### config.mk
export PLATFORM = asap7
export DESIGN_NAME = bcd_display_ctrl
export DESIGN_NICKNAME = d
export VERILOG_FILES = /design/src/rtl/bcd_display_ctrl_pkg.sv /design/src/rtl/bcd_display_ctrl_seg7_encode.sv /design/src/rtl/bcd_display_ctrl.sv
export SDC_FILE = /design/constraint.sdc
export NUM_CORES = 1
export LEC_CHECK = 0
export ABC_AREA = 1
export BUFFER_PORTS_ARGS = -buffer_cell BUFx2_ASAP7_75t_R
export CAP_MARGIN = 0
export CORE_ASPECT_RATIO = 1.75
export CORE_UTILIZATION = 35
export CORNER = TC
export DETAILED_ROUTE_END_ITERATION = 8
export GPL_TIMING_DRIVEN = 0
export SYNTH_ARGS = -nofsm -noshare
export SYNTH_HDL_FRONTEND = slang
export SYNTH_HIERARCHICAL = 1
export SYNTH_MINIMUM_KEEP_SIZE = 0
export SYNTH_SLANG_ARGS = --single-unit
export TNS_END_PERCENT = 1
### constraint.sdc
# times in ps, capacitances in fF
create_clock -name clk -period 260 [get_ports clk]
set_clock_uncertainty 5 [all_clocks]
set_input_delay 13 -clock clk [delete_from_list [all_inputs] [get_ports clk]]
set_output_delay 13 -clock clk [all_outputs]
set_load 5 [all_outputs]
### src/rtl/bcd_display_ctrl_pkg.sv
// ============================================================================
// Module  : bcd_display_ctrl_pkg
// Brief   : Shared types and constants for the BCD display controller.
// Revision: 1.0 - initial release
// ============================================================================
`default_nettype none

package bcd_display_ctrl_pkg;

  typedef logic [1:0] state_t;

  localparam state_t c_st_idle   = 2'd0;
  localparam state_t c_st_conv   = 2'd1;
  localparam state_t c_st_commit = 2'd2;

  localparam int c_num_digits       = 4;
  localparam int c_scan_div_default = 50000;

  // Active-low patterns, bit order {g,f,e,d,c,b,a}
  localparam logic [6:0] c_seg_0     = 7'b1000000;
  localparam logic [6:0] c_seg_1     = 7'b1111001;
  localparam logic [6:0] c_seg_2     = 7'b0100100;
  localparam logic [6:0] c_seg_3     = 7'b0110000;
  localparam logic [6:0] c_seg_4     = 7'b0011001;
  localparam logic [6:0] c_seg_5     = 7'b0010010;
  localparam logic [6:0] c_seg_6     = 7'b0000010;
  localparam logic [6:0] c_seg_7     = 7'b1111000;
  localparam logic [6:0] c_seg_8     = 7'b0000000;
  localparam logic [6:0] c_seg_9     = 7'b0010000;
  localparam logic [6:0] c_seg_blank = 7'b1111111;

endpackage

`default_nettype wire

### src/rtl/bcd_display_ctrl_seg7_encode.sv
// ============================================================================
// Module  : seg7_encode
// Brief   : Combinational BCD digit to active-low 7-segment pattern.
// Revision: 1.0 - initial release
// ============================================================================
`default_nettype none

module seg7_encode
  import bcd_display_ctrl_pkg::*;
(
  input  logic [3:0] digit,
  input  logic       blank,
  output logic [6:0] seg
);

  always_comb begin
    seg = c_seg_blank;
    if (!blank) begin
      case (digit)
        4'd0:    seg = c_seg_0;
        4'd1:    seg = c_seg_1;
        4'd2:    seg = c_seg_2;
        4'd3:    seg = c_seg_3;
        4'd4:    seg = c_seg_4;
        4'd5:    seg = c_seg_5;
        4'd6:    seg = c_seg_6;
        4'd7:    seg = c_seg_7;
        4'd8:    seg = c_seg_8;
        4'd9:    seg = c_seg_9;
        default: seg = c_seg_blank;
      endcase
    end
  end

endmodule

`default_nettype wire

### src/rtl/bcd_display_ctrl.sv
// ============================================================================
// Module  : bcd_display_ctrl
// Brief   : 8-bit binary to BCD converter with multiplexed 4-digit display.
// Revision: 1.0 - initial release
// ============================================================================
`default_nettype none

module bcd_display_ctrl
  import bcd_display_ctrl_pkg::*;
#(
  parameter int SCAN_DIV = c_scan_div_default,
  parameter bit BLANK_LZ = 1'b1
) (
  input  logic        clk,
  input  logic        rst,
  input  logic [7:0]  data,
  input  logic        load,
  output logic        busy,
  output logic        done,
  output logic [15:0] bcd,
  output logic [3:0]  an,
  output logic [6:0]  seg
);

  localparam int c_pre_w = (SCAN_DIV > 1) ? $clog2(SCAN_DIV) : 1;
  localparam int c_idx_w = $clog2(c_num_digits);
  localparam logic [c_pre_w-1:0] c_pre_last = c_pre_w'(SCAN_DIV - 1);

  state_t               r_state;
  logic [2:0]           r_iter;
  logic [7:0]           r_sr;
  logic [11:0]          r_scr;
  logic [11:0]          r_bcd;
  logic                 r_done;
  logic [c_pre_w-1:0]   r_pre;
  logic [c_idx_w-1:0]   r_idx;

  logic [11:0]          w_adj;
  logic [19:0]          w_shift;
  logic [15:0]          w_digits;
  logic [3:0]           w_digit;
  logic [3:0]           w_lz;
  logic                 w_blank;

  generate
    for (genvar gi = 0; gi < 3; gi++) begin : g_dabble
      assign w_adj[4*gi +: 4] = (r_scr[4*gi +: 4] >= 4'd5) ? r_scr[4*gi +: 4] + 4'd3
                                                            : r_scr[4*gi +: 4];
    end
  endgenerate

  assign w_shift = {w_adj, r_sr} << 1;

  always_ff @(posedge clk or posedge rst) begin
    if (rst) begin
      r_state <= c_st_idle;
      r_iter  <= '0;
      r_sr    <= '0;
      r_scr   <= '0;
      r_bcd   <= '0;
      r_done  <= 1'b0;
    end else begin
      r_done <= 1'b0;
      case (r_state)
        c_st_idle: begin
          if (load) begin
            r_state <= c_st_conv;
            r_sr    <= data;
            r_scr   <= '0;
            r_iter  <= '0;
          end
        end
        c_st_conv: begin
          r_scr  <= w_shift[19:8];
          r_sr   <= w_shift[7:0];
          r_iter <= r_iter + 3'd1;
          if (r_iter == 3'd7) r_state <= c_st_commit;
        end
        c_st_commit: begin
          r_bcd   <= r_scr;
          r_done  <= 1'b1;
          r_state <= c_st_idle;
        end
        default: r_state <= c_st_idle;
      endcase
    end
  end

  // Free-running scan, deliberately decoupled from the converter
  always_ff @(posedge clk or posedge rst) begin
    if (rst) begin
      r_pre <= '0;
      r_idx <= '0;
    end else if (r_pre == c_pre_last) begin
      r_pre <= '0;
      r_idx <= r_idx + 1'b1;
    end else begin
      r_pre <= r_pre + 1'b1;
    end
  end

  assign w_digits = {4'h0, r_bcd};
  assign w_digit  = w_digits[{r_idx, 2'b00} +: 4];

  // w_lz[i]: digit i and everything above it are zero; ones is never blanked
  assign w_lz[3] = (w_digits[15:12] == 4'd0);
  assign w_lz[2] = w_lz[3] & (w_digits[11:8] == 4'd0);
  assign w_lz[1] = w_lz[2] & (w_digits[7:4] == 4'd0);
  assign w_lz[0] = 1'b0;

  assign w_blank = BLANK_LZ & w_lz[r_idx];
  assign an      = w_blank ? 4'b1111 : ~(4'b0001 << r_idx);

  seg7_encode u_seg7 (
    .digit (w_digit),
    .blank (w_blank),
    .seg   (seg)
  );

  assign busy = (r_state != c_st_idle);
  assign done = r_done;
  assign bcd  = {4'h0, r_bcd};

endmodule

`default_nettype wire

==> results of run 1 <==
-- layer usage --
metal,share of wire (%),global-route usage (%)
M4,4.6,1.237
M3,56,12.85
M7,0,0
M2,37,11.19
M5,2.1,1.671
M6,0,0
-- sequential cells by signal (all words and copies together), names as in the netlist --
register / cells
r_sr: 8
r_iter: 3
r_idx: 2
done: 1
r_pre: 16
r_state: 2
r_bcd: 12
r_scr: 12
-- cells by family (layout without fill, tap and decap cells) --
| group | after synthesis | in the layout |
|---|---|---|
| AND/OR/NAND/NOR | 144 | 144 |
| AO/OA/AOI/OAI | 81 | 81 |
| buffers and inverters | 70 | 146 |
| flip-flops | 56 | 56 |
| XOR/XNOR | 19 | 19 |
| other | 2 | 61 |
-- synthesized netlist by cell type, drive strengths merged --
cell,n
OAI22,1
AND4,1
NOR2,65
OR2,1
INV,55
XNOR2,4
AO21,34
AO221,4
BUF,15
OA21,6
XOR2,15
AO22,5
NAND3,4
TIEHI,1
OR3,3
TIELO,1
AND3,7
DFFASRHQN,56
AO32,3
AND2,13
NAND2,45
NOR3,5
OAI21,15
AOI21,13
-- critical path: stages (launching register included) --
cell,delay (ps)
DFFASRHQNx1,64
BUFx6f,27
INVx4,10
NOR2x2,13
AO221x1,44
INVx2,24
NAND2x2,11
AOI21x1,14
BUFx6f,24
OAI21x1,12
BUFx3,24
-- report_power, final --
part	switching (uW)	leakage [uW]	total (uW)	internal, uW
clock	82.0	0.00104	134	51.8
combinational	379	0.0370	681	302
sequential	71.8	0.00896	380	308
-- worst paths after layout --
check | from | endpoint | slack [ps]
setup / recovery | r_idx[1] | seg[0] | -90
hold / removal | load | r_sr[0] | 4
setup reg to reg | r_state[1] | r_sr[2] | 20
hold reg to reg | r_scr[6] | r_scr[6] | 55
max in group asynchronous | rst | r_bcd[11] | 180
min in group asynchronous | rst | r_pre[8] | 14
-- cell type report --
type	count	area, um^2	area share [%]
Multi-Input combinational cell	244	25.72	40.26
Buffer	15	1.531	2.397
Clock inverter	2	0.1750	0.2739
Tie cell	61	2.668	4.177
Inverter	55	2.726	4.268
Sequential cell	56	21.23	33.23
Timing Repair Buffer	68	5.759	9.016
Clock buffer	6	0.6853	1.073
Tap cell	116	3.383	5.296
-- repair_timing --
item	4_1_cts	5_1_grt
hold buffers	24	0
gates resized for setup	18	2
endpoints found under the hold margin	43	0
endpoints found under the setup margin	8	9
setup buffers	7	1
pin swaps	5	3
-- metrics by stage --
step / power [uW] / hold slack [ps] / setup TNS (ps)
floorplan: 933.2 / 12.34 / -175.7
global placement: 1038 / 35.06 / -355.7
detailed placement: 1048 / 19.59 / -363.2
CTS: 1205 / 2.105 / -630.2
global route: 1246 / 1.783 / -715.1
finish: 1195 / 4.296 / -634.9
==> metrics.csv, run 1 <==
stage,metric,value,unit
worst_hold_path,hold_path_class,input pin to flop,
grt,first_global_vias,3226,
logic_synthesis,synth_area,50.96,um^2
placement,port_buffers,34,
finish,fin_area,63.88,um^2
logic_synthesis,yosys_warnings,33,
setup_path,critPathCaptureType,output port,
logic_synthesis,netlist_instances,372,
placement,gp_congestion,0.5399,
setup_path,crit_required,242,ps
setup_path,worstPathMaxFanout,7,
logic_synthesis,synth_top_area_share,41.66,%
detailed_routing,remaining_drc_errors,0,
logic_synthesis,synth-compound-area-share,16.85,%
grt,gr-total-overflow,0,
clock_network,max-clock-path-buffers,2,
grt,grt_usage,5.598,%
power,max-vdd-ir-drop,7.224,mV
finish,utilization,44.96,%
grt,grt_max_degree,28,
power,power_density,18710,mW/mm^2
run_status,outcome,finished with violations,
finish,areaGrowthSynthToFinish,25.35,%
logic_synthesis,synth_seq_cells,56,
die,core_area,142.1,um^2
detailed_routing,ant_nets,0,
run_status,failed_checks,negative setup slack,
power,power_leakage,0.04704,uW
detailed_routing,vias,3289,
logic_synthesis,avgSynthCellArea,0.1370,um^2
clock_network,root_buffer,BUFx4,
logic_synthesis,synthAdderAreaFrac,0,%
finish,diodes,0,
sta,setup_viol,8,
die,start_util,35.87,%
clock_network,h-tree-depth,2,
setup_path,cp.arrival,332,ps
detailed_routing,drt_iter0_drc,17,
finish,fillCellCount,766,
finish,nets,517,
die,die_area,199.8,um^2
detailed_routing,wl_m4,40,um
placement,dp_slack,-55.37,ps
detailed_routing,wl_m3,492,um
die,die_h,17.96,um
sta,drv_slew,0,
detailed_routing,detail_route.vias_per_cell,5.279,
logic_synthesis,yosysTopAreaCell,DFFASRHQNx1,
sta,worstMarginPinSlew,72.89,ps
setup_path,startpoint_type,flop,
sta,period_needed,349.7,ps
die,dieWidth,11.12,um
clock_network,clock-sinks,56,
detailed_routing,wl_m2,323,um
sta,hold_viol,0,
clock_network,cts.clk_slew.worst_paths,31,ps
die,ios,40,
job,max-cap-violations,0,
logic_synthesis,synth_simple_gate_area_share,27.30,%
logic_synthesis,synth-xor-area-share,6.037,%
sta,fin_crit_sh,134.5,%
logic_synthesis,ys_seq_area_share,41.66,%
sta,rsz0062_at_grt,yes,
clock_network,cts_tree,built,
logic_synthesis,synth_comb_area_leader,simple AND/OR/NAND/NOR gates,
logic_synthesis,synth_cell_type_count,34,
logic_synthesis,netlist_top_cells_area,"DFFASRHQNx1 (42%), NOR2x1 (10%), NAND2x1 (7.0%)",
sta,max_slew_margin,77.22,%
detailed_routing,wire_per_inst,1.403,um
placement,dp.cells,583,
detailed_routing,dr.pass1.iters,3,
finish,stdcell_count,623,
sta,fin_ws,-89.69,ps
detailed_routing,drt_wl_total,874,um
finish,drive_above_1_share,29.98,%
placement,placed_area,60.13,um^2
clock_network,cts_buffers,5,
die,row_count,58,
clock_network,clock_latency,60,ps
setup_path,reg2regPathDepth,4,
placement,dp_hpwl,674.3,um
setup_path,critPathKind,flop to output port,
sta,max_freq,2.860,GHz
worst_hold_path,whs_path_depth,4,
finish,mostFrequentLayoutCells,"NOR2x1 (57), TIEHIx1 (57), BUFx2 (56), DFFASRHQNx1 (56), INVx1 (45)",
grt,grt_pass1_wl,1479,um
Note: power is estimated with default switching activity, not from simulation.
==> run 2, diff against run 1 <==
--- a/config.mk
+++ b/config.mk
@@ -13,6 +13,7 @@
 export CORNER = TC
 export DETAILED_ROUTE_END_ITERATION = 8
 export GPL_TIMING_DRIVEN = 0
+export REMOVE_ABC_BUFFERS = 1
 export SYNTH_ARGS = -nofsm -noshare
 export SYNTH_HDL_FRONTEND = slang
 export SYNTH_HIERARCHICAL = 1
==> run 2 against run 1 <==
Compared with the run above: the run ends with negative hold slack, negative setup slack unresolved; global-route usage barely moved; core utilization is 0.92 points lower; die area unchanged; design area fell by 2.1%; cell count down 2.4%; sequential share of layout area increased by 0.70 points; first-iteration DRC count grew to 4.1 times the previous value; critical endpoint unchanged.
==> metrics.csv, run 2 (synthesis gave the netlist of run 1 again) <==
stage,metric,value,unit
run_status,outcome,finished with violations,
run_status,failed_checks,"negative hold slack, negative setup slack",
setup_path,cp.arrival,333,ps
detailed_routing,remaining_drc_errors,0,
sta,holdWs,-0.4525,ps
finish,stdcell_count,608,
finish,largest_register_ffs,16,
setup_path,reg2regPathDepth,4,
detailed_routing,wl_m3,487,um
detailed_routing,vias,3323,
grt,grt_max_degree,32,
clock_network,h-tree-depth,2,
setup_path,path_delay_family,buffers and inverters,
setup_path,crit_chain,BUFx6f -> BUFx6f -> NOR2x2 -> AO221x1 -> INVx2 -> BUFx6f -> AOI21x1 -> NAND2x1 -> OAI21x1 -> BUFx3,
placement,gp_congestion,0.5304,
setup_path,startpoint_type,flop,
job,max-cap-violations,0,
sta,drv_slew,0,
setup_path,r2r_start,r_state[1],
clock_network,root_buffer,BUFx4,
power,power_density,18970,mW/mm^2
finish,reg.largest.list,"r_pre x16, r_bcd x12, r_scr x12",
sta,fin_ws,-90.97,ps
placement,dp_slack,-85.61,ps
die,start_util,35.87,%
setup_path,critPathCaptureType,output port,
sta,fin_crit_sh,135.0,%
die,core_area,142.1,um^2
die,row_count,58,
sta,max_freq,2.849,GHz
sta,period_needed,351.0,ps
setup_path,worstPathMaxFanout,5,
setup_path,crit_top_cell,BUFx6f,
setup_path,crit_required,242,ps
detailed_routing,ant_nets,0,
grt,first_global_vias,3258,
finish,largest_register,r_pre,
grt,grt_usage,5.633,%
detailed_routing,dr.pass1.iters,3,
clock_network,cts_tree,built,
setup_path,slowest_stage,DFFASRHQNx1,
finish,nets,502,
worst_hold_path,hold_path_class,input pin to asynchronous set/reset pin,
die,dieWidth,11.12,um
clock_network,clock_latency,62,ps
detailed_routing,wl_m4,51,um
setup_path,critPathKind,flop to output port,
clock_network,max-clock-path-buffers,2,
finish,mostFrequentLayoutCells,"NOR2x1 (57), TIEHIx1 (57), DFFASRHQNx1 (56)",
grt,gr-total-overflow,0,
sta,hold_viol,3,
clock_network,clock-sinks,56,
sta,setup_viol,8,
power,max-vdd-ir-drop,7.419,mV
clock_network,cts.clk_slew.worst_paths,34,ps
finish,areaGrowthSynthToFinish,22.78,%
grt,grt_pass1_wl,1487,um
setup_path,critPathBufInv,5,
die,die_area,199.8,um^2
placement,dp.cells,567,
die,die_h,17.96,um
placement,dp_hpwl,647.9,um
sta,rsz0062_at_grt,yes,
sta,max_slew_margin,59.37,%
power,power_leakage,0.04427,uW
die,ios,40,
detailed_routing,wl_m2,305,um
placement,port_buffers,34,
finish,drive_above_1_share,27.85,%
sta,worstMarginPinSlew,130.0,ps
clock_network,cts_buffers,5,
finish,diodes,0,
detailed_routing,detail_route.vias_per_cell,5.465,
setup_path,reg2reg_to,r_sr[3],
setup_path,r2r_slack,6,ps
power,finalPower,1187,uW
setup_path,max_stage_delay,70,ps
detailed_routing,drt_iter0_drc,70,
finish,fillCellCount,775,
detailed_routing,wire_per_inst,1.424,um
detailed_routing,drt_wl_total,866,um
sta,tns,-626.6,ps
[run 2: stage by stage]
step           area (um^2)  util (%)
5_1_grt              62.56     44.04
4_1_cts              62.52     44.01
3_3_place_gp         57.96     40.79
2_1_floorplan        52.09         -
3_5_place_dp         58.29     41.03
6_report             62.56     44.04
[run 2: timing repair]
item,in CTS,in global routing
setup buffers,10,0
cloned,1,0
resized for setup,18,3
endpoints found under the setup margin,9,16
hold endpoints to repair,34,0
hold buffers,22,0
pin swaps,7,3
[run 2: worst max-delay path by stage]
| stage | startpoint | to | slack, ps | cells after the start |
|---|---|---|---|---|
| 3_5_place_dp | r_idx[1] | seg[0] | -86 | 8 |
| 3_3_place_gp | r_idx[0] | seg[0] | -82 | 8 |
| 5_1_grt | r_idx[1] | seg[0] | -106 | 10 |
| 6_report | r_idx[1] | seg[0] | -91 | 10 |
| 4_1_cts | r_idx[1] | seg[0] | -92 | 10 |
| 2_1_floorplan | r_idx[0] | seg[0] | -48 | 7 |
[run 2: final cells by class]
class                      count  area (um^2)  share of cell area (%)
multi-input combinational    244        25.72                   41.11
sequential                    56        21.23                   33.93
timing repair buffer          68        5.803                   9.275
tap                          116        3.383                   5.407
inverter                      55        2.712                   4.335
tie                           61        2.668                   4.265
clock inverter                 3       0.5395                  0.8623
clock buffer                   5       0.5103                  0.8157
[run 2: routing by layer]
layer | global-route usage, % | up-vias | share of wire (%)
M1 | - | 1339 | -
M2 | 11.24 | 1866 | 35
M3 | 12.88 | 102 | 56
M4 | 1.298 | 16 | 5.9
M5 | 1.711 | 0 | 2.4
M6 | 0 | 0 | 0
M7 | 0 | - | 0
[run 2: power breakdown]
group	total, uW	switching [uW]	leakage, uW	internal, uW
Clock	135	92.0	0.00100	43.4
Sequential	379	71.2	0.00896	307
Combinational	673	376	0.0343	297
Total	1190	539	0.0443	648
[run 2: worst reg2reg max path, delay by kind of cell (launching register included)]
| kind | cells | stage delay (ps) |
|---|---|---|
| and+or+nand+nor | 1 | 23 |
| buffers and inverters | 1 | 46 |
| AOI/OAI and AO/OA | 2 | 85 |
| DFF | 1 | 90 |
==> run 3, diff against run 2 <==
==> constraint.sdc (replaced) <==
# times in ps, capacitances in fF
create_clock -name clk -period 260 [get_ports clk]
set_clock_uncertainty 5 [all_clocks]
set_input_delay 0 -clock clk [delete_from_list [all_inputs] [get_ports clk]]
set_output_delay 0 -clock clk [all_outputs]
set_load 5 [all_outputs]
==> run 3 against run 2 <==
Compared with the run above: the run ends with negative setup slack unresolved; worst setup slack improved by 13 ps; sequential cell count unchanged; combinational power increased by 0.6%; clock-buffer cell count unchanged; critical path depth unchanged; global-route usage about the same; via count increased by 0.60%; wire length increased by 1.0%; sequential share of layout area decreased by 0.27 points; cell count increased by 1.3%; critical endpoint unchanged; highest routed layer unchanged.
==> metrics.csv, run 3 (synthesis gave the netlist of run 1 again) <==
stage,metric,value,unit
detailed_routing,detail_route.vias_per_cell,5.427,
power,power_leakage,0.04450,uW
placement,placed_area,58.29,um^2
sta,max_freq,2.961,GHz
placement,dp_slack,-72.61,ps
die,die_area,199.8,um^2
setup_path,cp.arrival,333,ps
die,ios,40,
clock_network,cts.clk_slew.worst_paths,33,ps
setup_path,max_stage_delay,70,ps
sta,fin_ws,-77.77,ps
worst_hold_path,hold_path_class,input pin to flop,
grt,grt_usage,5.672,%
finish,drive_above_1_share,28.80,%
clock_network,cts_buffers,5,
setup_path,critPathCaptureType,output port,
job,max-cap-violations,0,
power,max-vdd-ir-drop,7.418,mV
detailed_routing,wire_per_inst,1.420,um
grt,gr-total-overflow,0,
setup_path,slowest_stage,DFFASRHQNx1,
clock_network,cts_tree,built,
die,die_h,17.96,um
setup_path,critPathKind,flop to output port,
detailed_routing,wl_m3,494,um
finish,nets,510,
detailed_routing,wl_m4,52,um
detailed_routing,remaining_drc_errors,0,
power,finalPower,1190,uW
setup_path,crit_chain,BUFx6f -> BUFx6f -> NOR2x2 -> AO221x1 -> INVx2 -> BUFx6f -> AOI21x1 -> NAND2x1 -> OAI21x1 -> BUFx3,
placement,port_buffers,34,
setup_path,crit_top_cell,BUFx6f,
placement,dp_hpwl,647.9,um
clock_network,max-clock-path-buffers,2,
clock_network,clock_latency,62,ps
die,dieWidth,11.12,um
detailed_routing,wl_m2,307,um
finish,reg.largest.list,"r_pre x16, r_bcd x12, r_scr x12",
clock_network,h-tree-depth,2,
finish,largest_register_ffs,16,
sta,hold_viol,0,
sta,fin_crit_sh,129.9,%
die,row_count,58,
grt,grt_max_degree,32,
finish,largest_register,r_pre,
detailed_routing,drt_wl_total,875,um
clock_network,root_buffer,BUFx4,
setup_path,startpoint_type,flop,
sta,rsz0062_at_grt,yes,
sta,max_slew_margin,63.37,%
finish,mostFrequentLayoutCells,"NOR2x1 (57), TIEHIx1 (57), BUFx2 (57)",
grt,grt_pass1_wl,1496,um
die,core_area,142.1,um^2
setup_path,worstPathMaxFanout,5,
power,power_density,18880,mW/mm^2
sta,setup_viol,7,
detailed_routing,ant_nets,0,
placement,gp_congestion,0.5304,
finish,fillCellCount,771,
detailed_routing,drt_iter0_drc,74,
setup_path,crit_required,255,ps
run_status,outcome,finished with violations,
finish,utilization,44.39,%
sta,worstMarginPinSlew,117.2,ps
sta,drv_slew,0,
grt,first_global_vias,3278,
finish,areaGrowthSynthToFinish,23.75,%
die,start_util,35.87,%
setup_path,path_delay_family,buffers and inverters,
setup_path,critPathBufInv,5,
finish,diodes,0,
detailed_routing,vias,3343,
clock_network,clock-sinks,56,
sta,period_needed,337.8,ps
finish,fin_area,63.06,um^2
run_status,failed_checks,negative setup slack,
detailed_routing,dr.pass1.iters,3,
[run 3: worst paths after layout]
path,from,endpoint,slack (ps),cells past startpoint
max,r_idx[1],seg[0],-78,10
min,data[4],r_sr[4],2,5
max reg2reg,r_state[1],r_sr[3],6,4
min reg2reg,r_scr[2],r_scr[2],55,1
max in group asynchronous,rst,r_scr[8],170,7
min in group asynchronous,rst,r_pre[7],16,7
[run 3: area by class of cell]
cell class	instances	area (um^2)	share of cell area [%]
clock buffers	5	0.5103	0.8092
well taps	116	3.383	5.364
repair buffers	76	6.342	10.06
tie cells	61	2.668	4.231
clock inverters	3	0.5395	0.8555
inverters	55	2.683	4.254
multi-input cells	244	25.70	40.76
flip-flops and latches	56	21.23	33.66
[run 3: tightest hold or removal path: cells and delay by family]
kind	cells	cell delay, ps
buffers and inverters	3	48
AOI/OAI and AO/OA	2	38
[run 3: per-layer routing]
layer | up-vias | global-route usage (%) | share of wire, %
M1 | 1355 | - | -
M2 | 1868 | 11.30 | 35
M3 | 104 | 13.01 | 56
M4 | 16 | 1.318 | 5.9
M5 | 0 | 1.671 | 2.2
M6 | 0 | 0 | 0
M7 | - | 0 | 0
[run 3: through the flow]
| stage | hold slack, ps | TNS [ps] | cells |
|---|---|---|---|
| 2_1_floorplan | -0.6603 | -238.2 | 416 |
| 5_1_grt | 0.4258 | -667.7 | 616 |
| 6_report | 1.903 | -531.7 | 616 |
| 4_1_cts | 0.1410 | -542.9 | 614 |
| 3_5_place_dp | 22.09 | -489.6 | 567 |
| 3_3_place_gp | 22.08 | -465.2 | 566 |
[run 3: what timing repair did]
| item | in CTS | in global routing |
|---|---|---|
| endpoints found under the setup margin | 8 | 14 |
| cloned | 1 | 0 |
| gates resized for setup | 15 | 0 |
| setup buffers | 10 | 0 |
| endpoints found under the hold margin | 42 | 2 |
| hold buffers | 28 | 2 |
| pin swaps | 7 | 3 |
[run 3: report_power, final]
| part | switching [uW] | total, uW | internal (uW) |
|---|---|---|---|
| sequential | 71.3 | 379 | 307 |
| clock | 91.5 | 135 | 43.4 |
| combinational | 377 | 677 | 300 |
